$ cat src/rtl/fifo_wr_arbiter_pkg.sv
// Shared types and helpers for the FIFO write-port arbiter and its round-robin picker.
package fifo_arb_pkg;

  typedef enum logic {
    IDLE  = 1'b0,
    BURST = 1'b1
  } arb_state_t;

  localparam int NUM_REQ_DEF   = 4;
  localparam int BURST_MAX_DEF = 4;

  // Returns {found, index}: first set bit of elig searching upward from last+1, modulo n (n <= 16).
  function automatic logic [4:0] rr_first(input logic [15:0] elig, input logic [3:0] last,
                                          input int unsigned n);
    logic        found;
    logic [3:0]  idx;
    int unsigned cand;
    found = 1'b0;
    idx   = '0;
    for (int unsigned k = 1; k <= 16; k++) begin
      if (k <= n && !found) begin
        cand = (32'(last) + k) % n;
        if (elig[cand[3:0]]) begin
          found = 1'b1;
          idx   = cand[3:0];
        end
      end
    end
    return {found, idx};
  endfunction

endpackage

$ cat src/rtl/fifo_wr_arbiter_rr_pick.sv
// Combinational rotate-priority encoder: picks the first eligible index after last_winner.
module rr_pick
  import fifo_arb_pkg::*;
#(
  parameter int num_req  = NUM_REQ_DEF,
  parameter int id_width = $clog2(num_req)
) (
  input  logic [num_req-1:0]  eligible,
  input  logic [id_width-1:0] last_winner,
  output logic [id_width-1:0] winner,
  output logic                any_eligible
);

  logic [4:0] w_pick;

  assign w_pick       = rr_first(16'(eligible), 4'(last_winner), num_req);
  assign winner       = w_pick[id_width-1:0];
  assign any_eligible = w_pick[4];

endmodule

$ cat src/rtl/fifo_wr_arbiter.sv
// Round-robin burst arbiter feeding the write port of an async FIFO; beats go straight to the FIFO.
module fifo_wr_arbiter
  import fifo_arb_pkg::*;
#(
  parameter int num_req    = NUM_REQ_DEF,
  parameter int data_width = 8,
  parameter int burst_max  = BURST_MAX_DEF,
  parameter int id_width   = $clog2(num_req)
) (
  input  logic                          wr_clk,
  input  logic                          rst_n,
  input  logic [num_req-1:0]            req_valid,
  input  logic [num_req*data_width-1:0] req_data,
  input  logic [num_req-1:0]            req_mask,
  output logic [num_req-1:0]            req_ready,
  input  logic                          fifo_full,
  output logic                          wr_en,
  output logic [data_width-1:0]         data_in,
  output logic                          busy,
  output logic [id_width-1:0]           grant_id
);

  localparam int                CNT_W    = $clog2(burst_max + 1);
  localparam logic [CNT_W-1:0]  LAST_CNT = CNT_W'(burst_max - 1);

  arb_state_t          r_state;
  logic [id_width-1:0] r_owner;
  logic [id_width-1:0] r_last;
  logic [CNT_W-1:0]    r_cnt;

  logic [num_req-1:0]    w_elig;
  logic [id_width-1:0]   w_winner;
  logic                  w_any;
  logic                  w_own_valid;
  logic                  w_own_mask;
  logic                  w_accept;
  logic                  w_end;
  logic [data_width-1:0] w_sel;

  assign w_elig = req_valid & req_mask;

  rr_pick #(
    .num_req  (num_req),
    .id_width (id_width)
  ) u_rr_pick (
    .eligible     (w_elig),
    .last_winner  (r_last),
    .winner       (w_winner),
    .any_eligible (w_any)
  );

  assign w_own_valid = req_valid[r_owner];
  assign w_own_mask  = req_mask[r_owner];
  // A masked owner transfers nothing in the cycle its mask drops.
  assign w_accept    = (r_state == BURST) & w_own_valid & w_own_mask & ~fifo_full;
  assign w_end       = (r_state == BURST) &
                       ((w_accept & (r_cnt == LAST_CNT)) | ~w_own_valid | ~w_own_mask);

  always_comb begin
    w_sel = '0;
    for (int i = 0; i < num_req; i++) begin
      if (r_owner == id_width'(i)) w_sel = req_data[i*data_width +: data_width];
    end
  end

  always_comb begin
    req_ready = '0;
    if (w_accept) req_ready[r_owner] = 1'b1;
  end

  assign wr_en    = w_accept;
  assign data_in  = w_accept ? w_sel : '0;
  assign busy     = (r_state == BURST);
  assign grant_id = r_owner;

  always_ff @(posedge wr_clk or negedge rst_n) begin
    if (!rst_n) begin
      r_state <= IDLE;
      r_owner <= '0;
      r_last  <= id_width'(num_req - 1);
      r_cnt   <= '0;
    end else begin
      case (r_state)
        IDLE: begin
          if (w_any) begin
            r_owner <= w_winner;
            r_cnt   <= '0;
            r_state <= BURST;
          end
        end
        BURST: begin
          if (w_accept) r_cnt <= r_cnt + CNT_W'(1);
          if (w_end) begin
            r_state <= IDLE;
            r_last  <= r_owner;
          end
        end
        default: r_state <= IDLE;
      endcase
    end
  end

endmodule
$ cat config.mk
export PLATFORM = asap7
export DESIGN_NAME = fifo_wr_arbiter
export DESIGN_NICKNAME = d
export VERILOG_FILES = /design/src/rtl/fifo_wr_arbiter_pkg.sv /design/src/rtl/fifo_wr_arbiter_rr_pick.sv /design/src/rtl/fifo_wr_arbiter.sv
export SDC_FILE = /design/constraint.sdc
export NUM_CORES = 1
export LEC_CHECK = 0
export BUFFER_PORTS_ARGS = -buffer_cell BUFx2_ASAP7_75t_R
export CAP_MARGIN = 40
export CORE_MARGIN = 0.5
export CORE_UTILIZATION = 47
export CORNER = TC
export CTS_CLUSTER_SIZE = 40
export DETAILED_ROUTE_END_ITERATION = 8
export PLACE_DENSITY = 0.81
export SYNTH_ARGS = -nofsm -noshare
export SYNTH_HDL_FRONTEND = slang
export SYNTH_HIERARCHICAL = 1
export SYNTH_MINIMUM_KEEP_SIZE = 0
export SYNTH_SLANG_ARGS = --single-unit
$ cat constraint.sdc
# times in ps, capacitances in fF
create_clock -name wr_clk -period 340 [get_ports wr_clk]
set_input_delay 34 -clock wr_clk [delete_from_list [all_inputs] [get_ports wr_clk]]
set_output_delay 34 -clock wr_clk [all_outputs]
set_load 0.5 [all_outputs]
; ---- Yosys cells after proc, flatten, opt, wreduce, memory -nomap -nowiden
; Cells that the tools add are included.
[totals]
regBits = 8
input_bits = 43
[op_classes]
n_addsub = 5
order_cmp = 6
n_eq_ne = 6
n_mux = 40
n_bitwise = 12
n_reduce_logical = 5
[op_table]
columns = operator, count
row1 = 8-bit two-way mux, 5
row2 = "2-bit by 5-bit less-than comparator with 1-bit output, second input constant", 4
row3 = 1-bit two-way mux, 16
row4 = 2-bit two-way mux, 7
row5 = 1-bit binary-select mux with 2-bit select, 6
row6 = 3-bit two-way mux, 2
row7 = 3-bit one-hot mux with 2 select lines, 1
row8 = 2-bit AND reduction, 3
row9 = 1-bit bitwise AND, 5
row10 = "2-bit by 1-bit adder with 2-bit output, second input constant", 2
row11 = "2-bit adder, second input constant", 2
row12 = 4-bit bitwise AND, 1
row13 = "2-bit equality test, second input constant", 2
row14 = 4-bit two-way mux, 1
row15 = "2-bit by 1-bit inequality test with 1-bit output, second input constant", 2
row16 = 1-bit inverter, 4
row17 = "3-bit by 1-bit adder with 3-bit output, second input constant", 1
row18 = "3-bit by 2-bit equality test with 1-bit output, second input constant", 1
row19 = "2-bit by 3-bit less-than comparator with 1-bit output, second input constant", 1
row20 = 1-bit demux with 2-bit select, 1
row21 = "2-bit by 1-bit equality test with 1-bit output, second input constant", 1
row22 = "2-bit by 1-bit >= comparator with 1-bit output, second input constant", 1
row23 = 2-bit logical NOT, 1
row24 = 1-bit bitwise OR, 2
row25 = other kinds (2), 2

; ---- Logic depth before layout (Yosys ltp)
; Gate-level depths: netlist (run 1).
[logic_depth]
depth_word = 11
mapped_depth = 7

; ---- Cells and area by module
; Netlist (run 1), hierarchy kept.
[by_module_without_submodules]
columns = mod, instances, cells_each, area_per_inst_um2
row1 = fifo_wr_arbiter, 1, 122, 13.312
row2 = rr_pick, 1, 17, 1.502

; ---- Worst setup path after synthesis (run 1)
; Ideal clock, no wire load.
[synth_path]
path_type = register to output
startpoint = reg r_owner[1], in the netlist grant_id[1]
endpoint = out req_ready[0]
t_arrival_ps = 250.7
required_ps = 306.0
slack_ps = 55.3
stages_incl_launch_ff = 7
path_buffers = 1
cell_sequence = DFFASRHQNx1 > INVx1 > OA211x2 > OR5x2 > INVx4 > BUFx12f > AND3x2
[synth_between]
elab_chain_len = 6
[synth_rtl]
columns = element, line_no
row1 = from (decl), fifo_wr_arbiter.sv:27  ; logic [id_width-1:0] r_owner;
row2 = from (signal assigned), fifo_wr_arbiter.sv:86  ; r_owner <= w_winner;
row3 = 1-bit binary-select mux with 2-bit select, fifo_wr_arbiter.sv:52  ; assign w_own_valid = req_valid[r_owner];
row4 = 1-bit two-way mux (implied by the code), fifo_wr_arbiter.sv:52
row5 = 1-bit bitwise AND, fifo_wr_arbiter.sv:55  ; assign w_accept = (r_state == BURST) & w_own_valid & w_own_mask & ~fifo_full;
row6 = 1-bit bitwise AND (*) (2 in a row), fifo_wr_arbiter.sv:55
row7 = named net wr_en, fifo_wr_arbiter.sv:17  ; output logic wr_en,
row8 = 4-bit two-way mux (*), fifo_wr_arbiter.sv:68  ; if (w_accept) req_ready[r_owner] = 1'b1;
row9 = to (decl), fifo_wr_arbiter.sv:15  ; output logic [num_req-1:0] req_ready,
; Mark *: on every way through the listed nets, which the timed path passes. The rest lies on a longest branch. The select of a mux whose other input is x is not followed.

; ---- Final worst setup path (run 1)
[layout_path]
startpoint = reg r_owner[0], in the netlist grant_id[0]
endpoint = out req_ready[2]
[layout_between]
elab_chain_len = 6
[layout_rtl]
columns = element, line_no
row1 = 1-bit binary-select mux with 2-bit select, fifo_wr_arbiter.sv:52
row2 = 1-bit two-way mux (implied by the code), fifo_wr_arbiter.sv:52
row3 = 1-bit bitwise AND (3 in a row), fifo_wr_arbiter.sv:55
row4 = 4-bit two-way mux (*), fifo_wr_arbiter.sv:68
; Every way passes the cells marked *; elsewhere a longest branch is shown, timed or not. The select of a mux whose other input is x is not followed.

==> reports/qor.yml, run 1 <==
yosysTopAreaCellShare_pct: 20.5
synth_ff_type: "DFFASRHQNx1"
path_cells: "BUFx6f > NAND2x2 > OA211x2 > OR5x2 > INVx4 > AND3x2 > BUFx3"
drt_iter0_drc: 61
ys_warn_count: 33
seq_area_frac_synth_pct: 20.5
areaGrowthSynthToFinish_pct: 44.9
nets: 259
rsz0062_at_grt: "yes"
netlist_area_um2: 14.8
whs_ps: 8.13
cts_tree: "built"
place_congestion: 0.553
stdcell_area_um2: 21.5
initial_core_util_pct: 49.3
h-tree-depth: 1
cp_max_fo: 9
max_freq_mhz: 2910
clk_latency_ps: 37
cts.path.max_buffers: 2
track_usage_pct: 10.3
ys_types: 26
diodes: 0
synth.area.top_cells: "DFFASRHQNx1 20%, AND2x2 13%, AO21x1 13%"
die_y_um: 6.61
syn-mean-instance-area_um2: 0.107
gr-total-overflow: 0
wire_per_inst_um: 1.38
hpwl_um: 296
wirelength_um: 350
fp.coreArea_um2: 30.0
crit_required_ps: 306
period_share_pct: 101
wl_m2_um: 111
setup_slack_ps: -3.26
final_max_slew_viol_count: 0
cp_top_family: "simple AND/OR/NAND/NOR gates"
leakage_uw: 0.0195
violations: "setup timing"
cts_num_sinks: 8
grt_pass1_wl_um: 585
clk_pin_slew_worst_paths_ps: 15
crit_path_top_delay_cell: "OR5x2"
crit_arrival_ps: 309
num_rows: 20
max_slew.worst_pin.slew_ps: 58.8
cp_num_buf_inv: 3
tns_ps: -28.3
finalSetupViolCount: 12
drtPass1Iterations: 2
synthesis.instances: 139
vias: 1504
startpoint_type: "flip-flop"
cts-root-buf: "BUFx2"
slew_headroom_pct: 81.6
status: "finished with violations"
finalPower_uw: 273
hp-class: "in2async"
wl_m4_um: 41
end_kind: "primary output"
hold_violations: 0
max_stage_delay_ps: 70
synth_top_area_cell: "DFFASRHQNx1"
dieArea_um2: 43.7
synth_seq_cells: 8
port_buffers: 58
place_area_um2: 20.3
dieWidth_um: 6.61
grt_max_degree: 17
vias_per_cell: 5.92
synth_common_cells: "22 x AND2x2, 22 x AO21x1, 18 x INVx1"
drc: 0
grt_pass1_vias: 1497
async_flop_share_pct: 100
maxCapViolCount: 0
postRouteAntennaNets: 0
period_minus_slack_ps: 343
skew_ps: 1.88
vdd_drop_max_v: 0.00690
drive_above_1_share_pct: 63.1
numCtsBuffers: 3
io-pin-count: 59
p_per_area_nw_per_um2: 12700
wl_m3_um: 188
fill_cells: 176
path_class: "reg2out"
dp_slack_ps: 24.7
-- sequential cells by signal (all words and copies together), names as in the netlist --
name and cells:
busy 1, grant_id 2, r_cnt 3, r_last 2
-- logic make-up after synthesis --
family,count (synthesis),share of synthesized area (%)
simple gates,57,34.9
compound gates,44,30.5
buf+inv,27,11.6
flops,8,20.5
xor+xnor,2,2.17
other cells,1,0.295
-- cell usage in the layout, fill, tap and decap left out, drive strengths merged, types with 2 or more instances in the layout --
cell / n
BUF: 75
DFFASRHQN: 8
NAND2: 7
OR3: 3
AND2: 23
OA211: 15
AO21: 22
TIEHI: 8
AND3: 11
OAI21: 2
OR2: 10
AOI21: 2
INV: 20
-- power by group --
group          leakage [uW]  internal, uW  total (uW)  switching (uW)
sequential          0.00130          38.2        48.1            9.85
clock              0.000205          9.00        18.0            9.02
combinational        0.0180           115         207            91.6
total                0.0195           163         273             110
-- per-stage QoR --
step / cells / util (%)
final: 254 / 71.5
after CTS: 254 / 70.7
after global routing: 254 / 71.5
after global placement: 243 / 67.5
after floorplan: 146 / -
after detailed placement: 243 / 67.5
-- path summary, 6_finish.rpt --
kind | start | slack, ps | cells after the start | endpoint
worst max-delay path | grant_id[0]$_DFFE_PN0P_ | -3 | 7 | req_ready[2]
worst min-delay path | rst_n | 8 | 2 | busy$_DFF_PN0_
worst max register to register | grant_id[0]$_DFFE_PN0P_ | 39 | 8 | r_cnt[2]$_DFFE_PN0P_
worst min register to register | r_last[1]$_DFFE_PN1P_ | 58 | 1 | r_last[1]$_DFFE_PN1P_
max in group asynchronous | rst_n | 302 | 2 | r_last[0]$_DFFE_PN1P_
min in group wr_clk | fifo_full | 54 | 5 | busy$_DFF_PN0_
-- area by class of cell --
class	instances	area, um^2	area share (%)
Tie cell	8	0.350	1.63
Sequential cell	8	3.03	14.1
Timing Repair inverter	1	0.0729	0.340
Multi-Input combinational cell	103	10.1	46.9
Timing Repair Buffer	72	5.67	26.4
Clock buffer	3	0.219	1.02
Inverter	19	0.875	4.08
Tap cell	40	1.17	5.43
-- metal layers --
layer  up-vias  global-route usage, %  share of wire [%]
M6           0                      0                  0
M3         111                   23.7                 54
M4          25                   4.33                 12
M2         756                   19.8                 32
M5           0                   1.92                2.6
M1         612                      -                  -
M7           -                      0                  0
-- repair_timing --
| action | CTS | global route |
|---|---|---|
| pin swaps | 1 | 1 |
| setup buffers | 6 | 0 |
| cloned | 1 | 0 |
| hold endpoints to repair | 8 | 0 |
| gates resized for setup | 2 | 12 |
| endpoints found under the setup margin | 12 | 12 |
| hold buffers | 1 | 0 |
Note: power is estimated with default switching activity, not from simulation.
==> run 2: changes to the inputs <==
--- a/config.mk
+++ b/config.mk
@@ -12,7 +12,8 @@
 export CORNER = TC
 export CTS_CLUSTER_SIZE = 40
 export DETAILED_ROUTE_END_ITERATION = 8
-export PLACE_DENSITY = 0.81
+export PLACE_DENSITY = 0.84
+export SETUP_SLACK_MARGIN = 15.0
 export SYNTH_ARGS = -nofsm -noshare
 export SYNTH_HDL_FRONTEND = slang
 export SYNTH_HIERARCHICAL = 1
==> reports/qor.yml, run 2 (synthesized netlist as in run 1, its figures left out) <==
vias_per_cell: 6.02  # was 5.92
clockPowerShare_pct: 7.0  # was 6.6%
grt_use_m2_pct: 19.3  # was 19.8%
rsz0062_at_grt: "yes"  # unchanged
cts.path.max_buffers: 2  # unchanged
drc: 0  # unchanged
period_minus_slack_ps: 344  # was 343 ps
period_share_pct: 101  # about the same
startpoint_type: "flip-flop"  # unchanged
grt_pass1_wl_um: 571  # was 585 um
initial_core_util_pct: 49.3  # unchanged
io-pin-count: 59  # unchanged
crit_required_ps: 306  # about the same
track_usage_pct: 10.2  # was 10.3%
drtPass1Iterations: 2  # unchanged
violations: "setup timing"  # unchanged
leakage_uw: 0.0189  # was 0.0195 uW
fp.coreArea_um2: 30.0  # unchanged
drt_iter0_drc: 22  # was 61
final_common_cell: "BUFx2"  # unchanged
die_y_um: 6.61  # unchanged
slew_headroom_pct: 81.6  # about the same
busiest_layer: "M3"  # unchanged
dp_slack_ps: 21.5  # was 24.7 ps
clk_latency_ps: 37  # about the same
reg2reg_depth: 7  # was 8
hpwl_um: 280  # was 296 um
seqPwrFrac_pct: 18.7  # was 17.6%
wirelength_um: 349  # was 350 um
power_frac_comb_pct: 74.3  # was 75.8%
gr-usage-m3_pct: 22.5  # was 23.7%
skew_ps: 1.98  # was 1.88 ps
hold_violations: 0  # unchanged
vias: 1505  # was 1504
r2r_slack_ps: 54  # was 39 ps
nets: 255  # was 259
p_per_area_nw_per_um2: 12500  # was 12700 nW/um^2
grt_pass1_vias: 1499  # was 1497
reg2reg_from: "grant_id[0]$_DFFE_PN0P_"  # unchanged
final_max_slew_viol_count: 0  # unchanged
num_rows: 20  # unchanged
crit_arrival_ps: 310  # was 309 ps
use_m4_pct: 5.21  # was 4.33%
port_buffers: 58  # unchanged
numCtsBuffers: 3  # unchanged
max_slew.worst_pin.slew_ps: 58.8  # about the same
status: "finished with violations"  # unchanged
postRouteAntennaNets: 0  # unchanged
finalSetupViolCount: 12  # unchanged
cts_num_sinks: 8  # unchanged
mostFrequentLayoutCells: "50 x BUFx2, 22 x AND2x2, 22 x AO21x1"  # was 50 x BUFx2, 24 x BUFx3, 22 x AND2x2, 22 x AO21x1, 18 x INVx1
clk_pin_slew_worst_paths_ps: 16  # was 15 ps
sw_frac_of_total_pct: 41.2  # was 40.4%
intPower_uw: 155  # was 163 uW
setup_slack_ps: -3.71  # was -3.26 ps
cts_tree: "built"  # unchanged
cp_max_fo: 7  # was 9
h-tree-depth: 1  # unchanged
largest_reg_flops: 3  # unchanged
areaGrowthSynthToFinish_pct: 41.9  # was 44.9%
drive_above_1_share_pct: 61.9  # was 63.1%
hp-class: "in2async"  # unchanged
dieWidth_um: 6.61  # unchanged
path_class: "reg2out"  # unchanged
gr-total-overflow: 0  # unchanged
cts-root-buf: "BUFx2"  # unchanged
regMostFlops: "r_cnt"  # unchanged
p_sw_uw: 109  # was 110 uW
end_kind: "primary output"  # unchanged
maxCapViolCount: 0  # unchanged
timing.rr.end: "r_cnt[0]$_DFFE_PN0P_"  # was r_cnt[2]$_DFFE_PN0P_
whs_ps: 8.05  # was 8.13 ps
vdd_drop_max_v: 0.00662  # was 0.00690 V
dieArea_um2: 43.7  # unchanged
place_congestion: 0.544  # was 0.553
diodes: 0  # unchanged
wire_per_inst_um: 1.40  # was 1.38 um
grt_max_degree: 21  # was 17
max_freq_mhz: 2910  # about the same
run 2: worst max-delay path by stage:
stage	start	endpoint	slack [ps]	cells after the start
floorplan	grant_id[1]$_DFFE_PN0P_	req_ready[0]	55	6
global placement	grant_id[0]$_DFFE_PN0P_	data_in[6]	25	7
detailed placement	grant_id[0]$_DFFE_PN0P_	data_in[1]	22	7
CTS	grant_id[0]$_DFFE_PN0P_	req_ready[0]	0.9	7
global route	grant_id[0]$_DFFE_PN0P_	req_ready[1]	-11	7
finish	grant_id[0]$_DFFE_PN0P_	req_ready[0]	-4	7
run 2: what timing repair did:
item / 4_1_cts / 5_1_grt
hold endpoints to repair: 8 / 0
hold buffers: 1 / 0
cloned: 1 / 0
gates resized for setup: 13 / 1
setup buffers: 5 / 0
pin swaps: 4 / 5
endpoints found under the setup margin: 13 / 13
run 2: per-layer routing:
metal  vias up  share of wire, %  wire [um]
M7           -                 0          0
M6           0                 0          0
M5           0               3.4         12
M4          25                13         47
M3         114                50        174
M2         762                33        115
M1         604                 -          -
run 2: critical path, stage by stage (launching register included):
cell and delay [ps]:
DFFASRHQNx1 65, BUFx3 27, NAND2x1 9, OA211x2 36, OR5x2 70, INVx4 17
AND3x2 30, BUFx3 17
run 2: area by class of cell:
| cell class | instances | area (um^2) |
|---|---|---|
| timing repair buffer | 68 | 5.29 |
| sequential | 8 | 3.03 |
| multi-input combinational | 103 | 10.0 |
| clock buffer | 3 | 0.219 |
| tap | 40 | 1.17 |
| fill | 190 | 9.01 |
| inverter | 19 | 0.875 |
| tie | 8 | 0.350 |
| timing repair inverter | 1 | 0.0729 |
run 2: power by group through the flow:
stage	Sequential [uW]	Combinational, uW	Clock [uW]
6_report	49.2	195	18.5
5_1_grt	50.0	204	19.0
4_1_cts	49.0	197	18.4
3_5_place_dp	53.2	179	0
3_3_place_gp	52.7	177	0
2_1_floorplan	47.5	157	0
run 2: metrics by stage:
| step | utilization, % | std cells | cell area [um^2] | setup TNS, ps | total power, uW |
|---|---|---|---|---|---|
| 6_report | 70.0 | 250 | 21.0 | -26.8 | 263 |
| 3_5_place_dp | 66.9 | 241 | 20.1 | 0 | 233 |
| 2_1_floorplan | - | 146 | 15.1 | 0 | 205 |
| 4_1_cts | 70.2 | 251 | 21.1 | 0 | 264 |
| 5_1_grt | 70.0 | 250 | 21.0 | -120 | 273 |
| 3_3_place_gp | 66.9 | 241 | 20.1 | 0 | 230 |
==> run 3: changes to the inputs <==
==> constraint.sdc (replaced) <==
# times in ps, capacitances in fF
create_clock -name wr_clk -period 347 [get_ports wr_clk]
set_input_delay 34.7 -clock wr_clk [delete_from_list [all_inputs] [get_ports wr_clk]]
set_output_delay 34.7 -clock wr_clk [all_outputs]
set_load 0.5 [all_outputs]
==> reports/qor.yml, run 3 (synthesized netlist as in run 1, its figures left out) <==
status: "completed"  # was finished with violations
drtPass1Iterations: 2  # unchanged
skew_ps: 1.78  # was 1.98 ps
hold_violations: 0  # unchanged
regMostFlops: "r_cnt"  # unchanged
r2r_slack_ps: 47  # was 54 ps
hpwl_um: 287  # was 280 um
drc: 0  # unchanged
whs_ps: 8.65  # was 8.05 ps
die_y_um: 6.61  # unchanged
largest_reg_flops: 3  # unchanged
postRouteAntennaNets: 0  # unchanged
path_class: "reg2out"  # unchanged
vias_per_cell: 6.14  # was 6.02
period_share_pct: 98.9
end_kind: "primary output"  # unchanged
dieWidth_um: 6.61  # unchanged
io-pin-count: 59  # unchanged
vias: 1553  # was 1505
dieArea_um2: 43.7  # unchanged
vdd_drop_max_v: 0.00666  # was 0.00662 V
nets: 258  # was 255
finalSetupViolCount: 0  # was 12
rsz0062_at_grt: "yes"  # unchanged
crit_arrival_ps: 309  # was 310 ps
finalPower_uw: 265  # was 263 uW
wire_per_inst_um: 1.44  # was 1.40 um
fp.coreArea_um2: 30.0  # unchanged
maxCapViolCount: 0  # unchanged
reg2reg_depth: 8  # was 7
grt_max_degree: 21  # unchanged
leakage_uw: 0.0193  # was 0.0189 uW
busiest_layer: "M3"  # unchanged
hp-class: "in2async"  # unchanged
clk_pin_slew_worst_paths_ps: 15  # was 16 ps
final_max_slew_viol_count: 0  # unchanged
cts_num_sinks: 8  # unchanged
slew_headroom_pct: 82.1  # was 81.6%
drt_iter0_drc: 22  # unchanged
cts-root-buf: "BUFx2"  # unchanged
worstSetupStartpoint: "grant_id[0]$_DFFE_PN0P_"  # unchanged
place_congestion: 0.539  # was 0.544
reg2reg_from: "grant_id[0]$_DFFE_PN0P_"  # unchanged
cts.path.max_buffers: 2  # unchanged
cp_max_fo: 9  # was 7
drive_above_1_share_pct: 62.4  # was 61.9%
cts_tree: "built"  # unchanged
track_usage_pct: 10.9  # was 10.2%
areaGrowthSynthToFinish_pct: 43.9  # was 41.9%
clk_latency_ps: 38  # was 37 ps
initial_core_util_pct: 49.3  # unchanged
wirelength_um: 364  # was 349 um
timing.rr.end: "r_cnt[1]$_DFFE_PN0P_"  # was r_cnt[0]$_DFFE_PN0P_
final_common_cell: "BUFx2"  # unchanged
mostFrequentLayoutCells: "50 x BUFx2, 23 x BUFx3, 22 x AND2x2, 22 x AO21x1, 18 x INVx1"  # was 50 x BUFx2, 22 x AND2x2, 22 x AO21x1
max_slew.worst_pin.slew_ps: 57.3  # was 58.8 ps
port_buffers: 58  # unchanged
use_m4_pct: 5.31  # was 5.21%
grt_pass1_wl_um: 612  # was 571 um
period_minus_slack_ps: 343
grt_pass1_vias: 1528  # was 1499
diodes: 0  # unchanged
startpoint_type: "flip-flop"  # unchanged
h-tree-depth: 1  # unchanged
numCtsBuffers: 3  # unchanged
gr-total-overflow: 0  # unchanged
grt_use_m2_pct: 21.8  # was 19.3%
num_rows: 20  # unchanged
gr-usage-m3_pct: 23.5  # was 22.5%
max_freq_mhz: 2910
p_per_area_nw_per_um2: 12500  # about the same
crit_required_ps: 312  # was 306 ps
run 3: changes by cell type in the layout (fill, tap and decap cells not counted), sizes merged:
cell,change
BUF,+3
run 3: what timing repair did:
item | CTS | global route
hold buffers | 1 | 0
pin swaps | 1 | 0
setup endpoints to repair | 13 | 13
endpoints found under the hold margin | 8 | 0
gates cloned | 1 | 0
resized for setup | 1 | 12
setup buffers | 6 | 1
run 3: worst max-delay path by stage:
stage	end	slack (ps)	depth (start not counted)
2_1_floorplan	req_ready[0]	62	6
3_3_place_gp	req_ready[0]	34	6
3_5_place_dp	req_ready[2]	29	6
4_1_cts	req_ready[3]	6	7
5_1_grt	req_ready[2]	-1	7
6_report	req_ready[3]	4	7
run 3: area by class of cell:
cell class                      count  area (um^2)
Sequential cell                     8         3.03
Multi-Input combinational cell    103         10.0
Timing Repair inverter              1       0.0729
Fill cell                         172         8.72
Tie cell                            8        0.350
Tap cell                           40         1.17
Timing Repair Buffer               71         5.58
Inverter                           19        0.875
Clock buffer                        3        0.219
run 3: stage by stage:
step | util (%) | TNS, ps | std cells | setup slack, ps | area (um^2)
4_1_cts | 70.1 | 0 | 252 | 5.91 | 21.1
5_1_grt | 71.0 | -4.16 | 253 | -1.37 | 21.3
6_report | 71.0 | 0 | 253 | 3.78 | 21.3
3_3_place_gp | 66.9 | 0 | 241 | 33.9 | 20.1
3_5_place_dp | 66.9 | 0 | 241 | 29.2 | 20.1
2_1_floorplan | - | 0 | 146 | 61.6 | 15.1
run 3: report_power, final:
| part | leakage [uW] | switching, uW | internal [uW] |
|---|---|---|---|
| Clock | 0.000205 | 9.23 | 8.84 |
| Sequential | 0.00130 | 10.4 | 37.5 |
| Combinational | 0.0178 | 88.5 | 111 |
run 3: critical path, stage by stage (launching register included):
cell and delay (ps):
DFFASRHQNx1 63, BUFx6f 26, NAND2x1 10, OA211x2 36
OR5x2 70, INVx4 17, AND3x2 30, BUFx3 17
run 3: per-layer routing:
layer  up-vias  wire length [um]
M3         127               179
M1         610                 -
M4          29                51
M2         787               116
M6           0                 0
M7           -                 0
M5           0                17
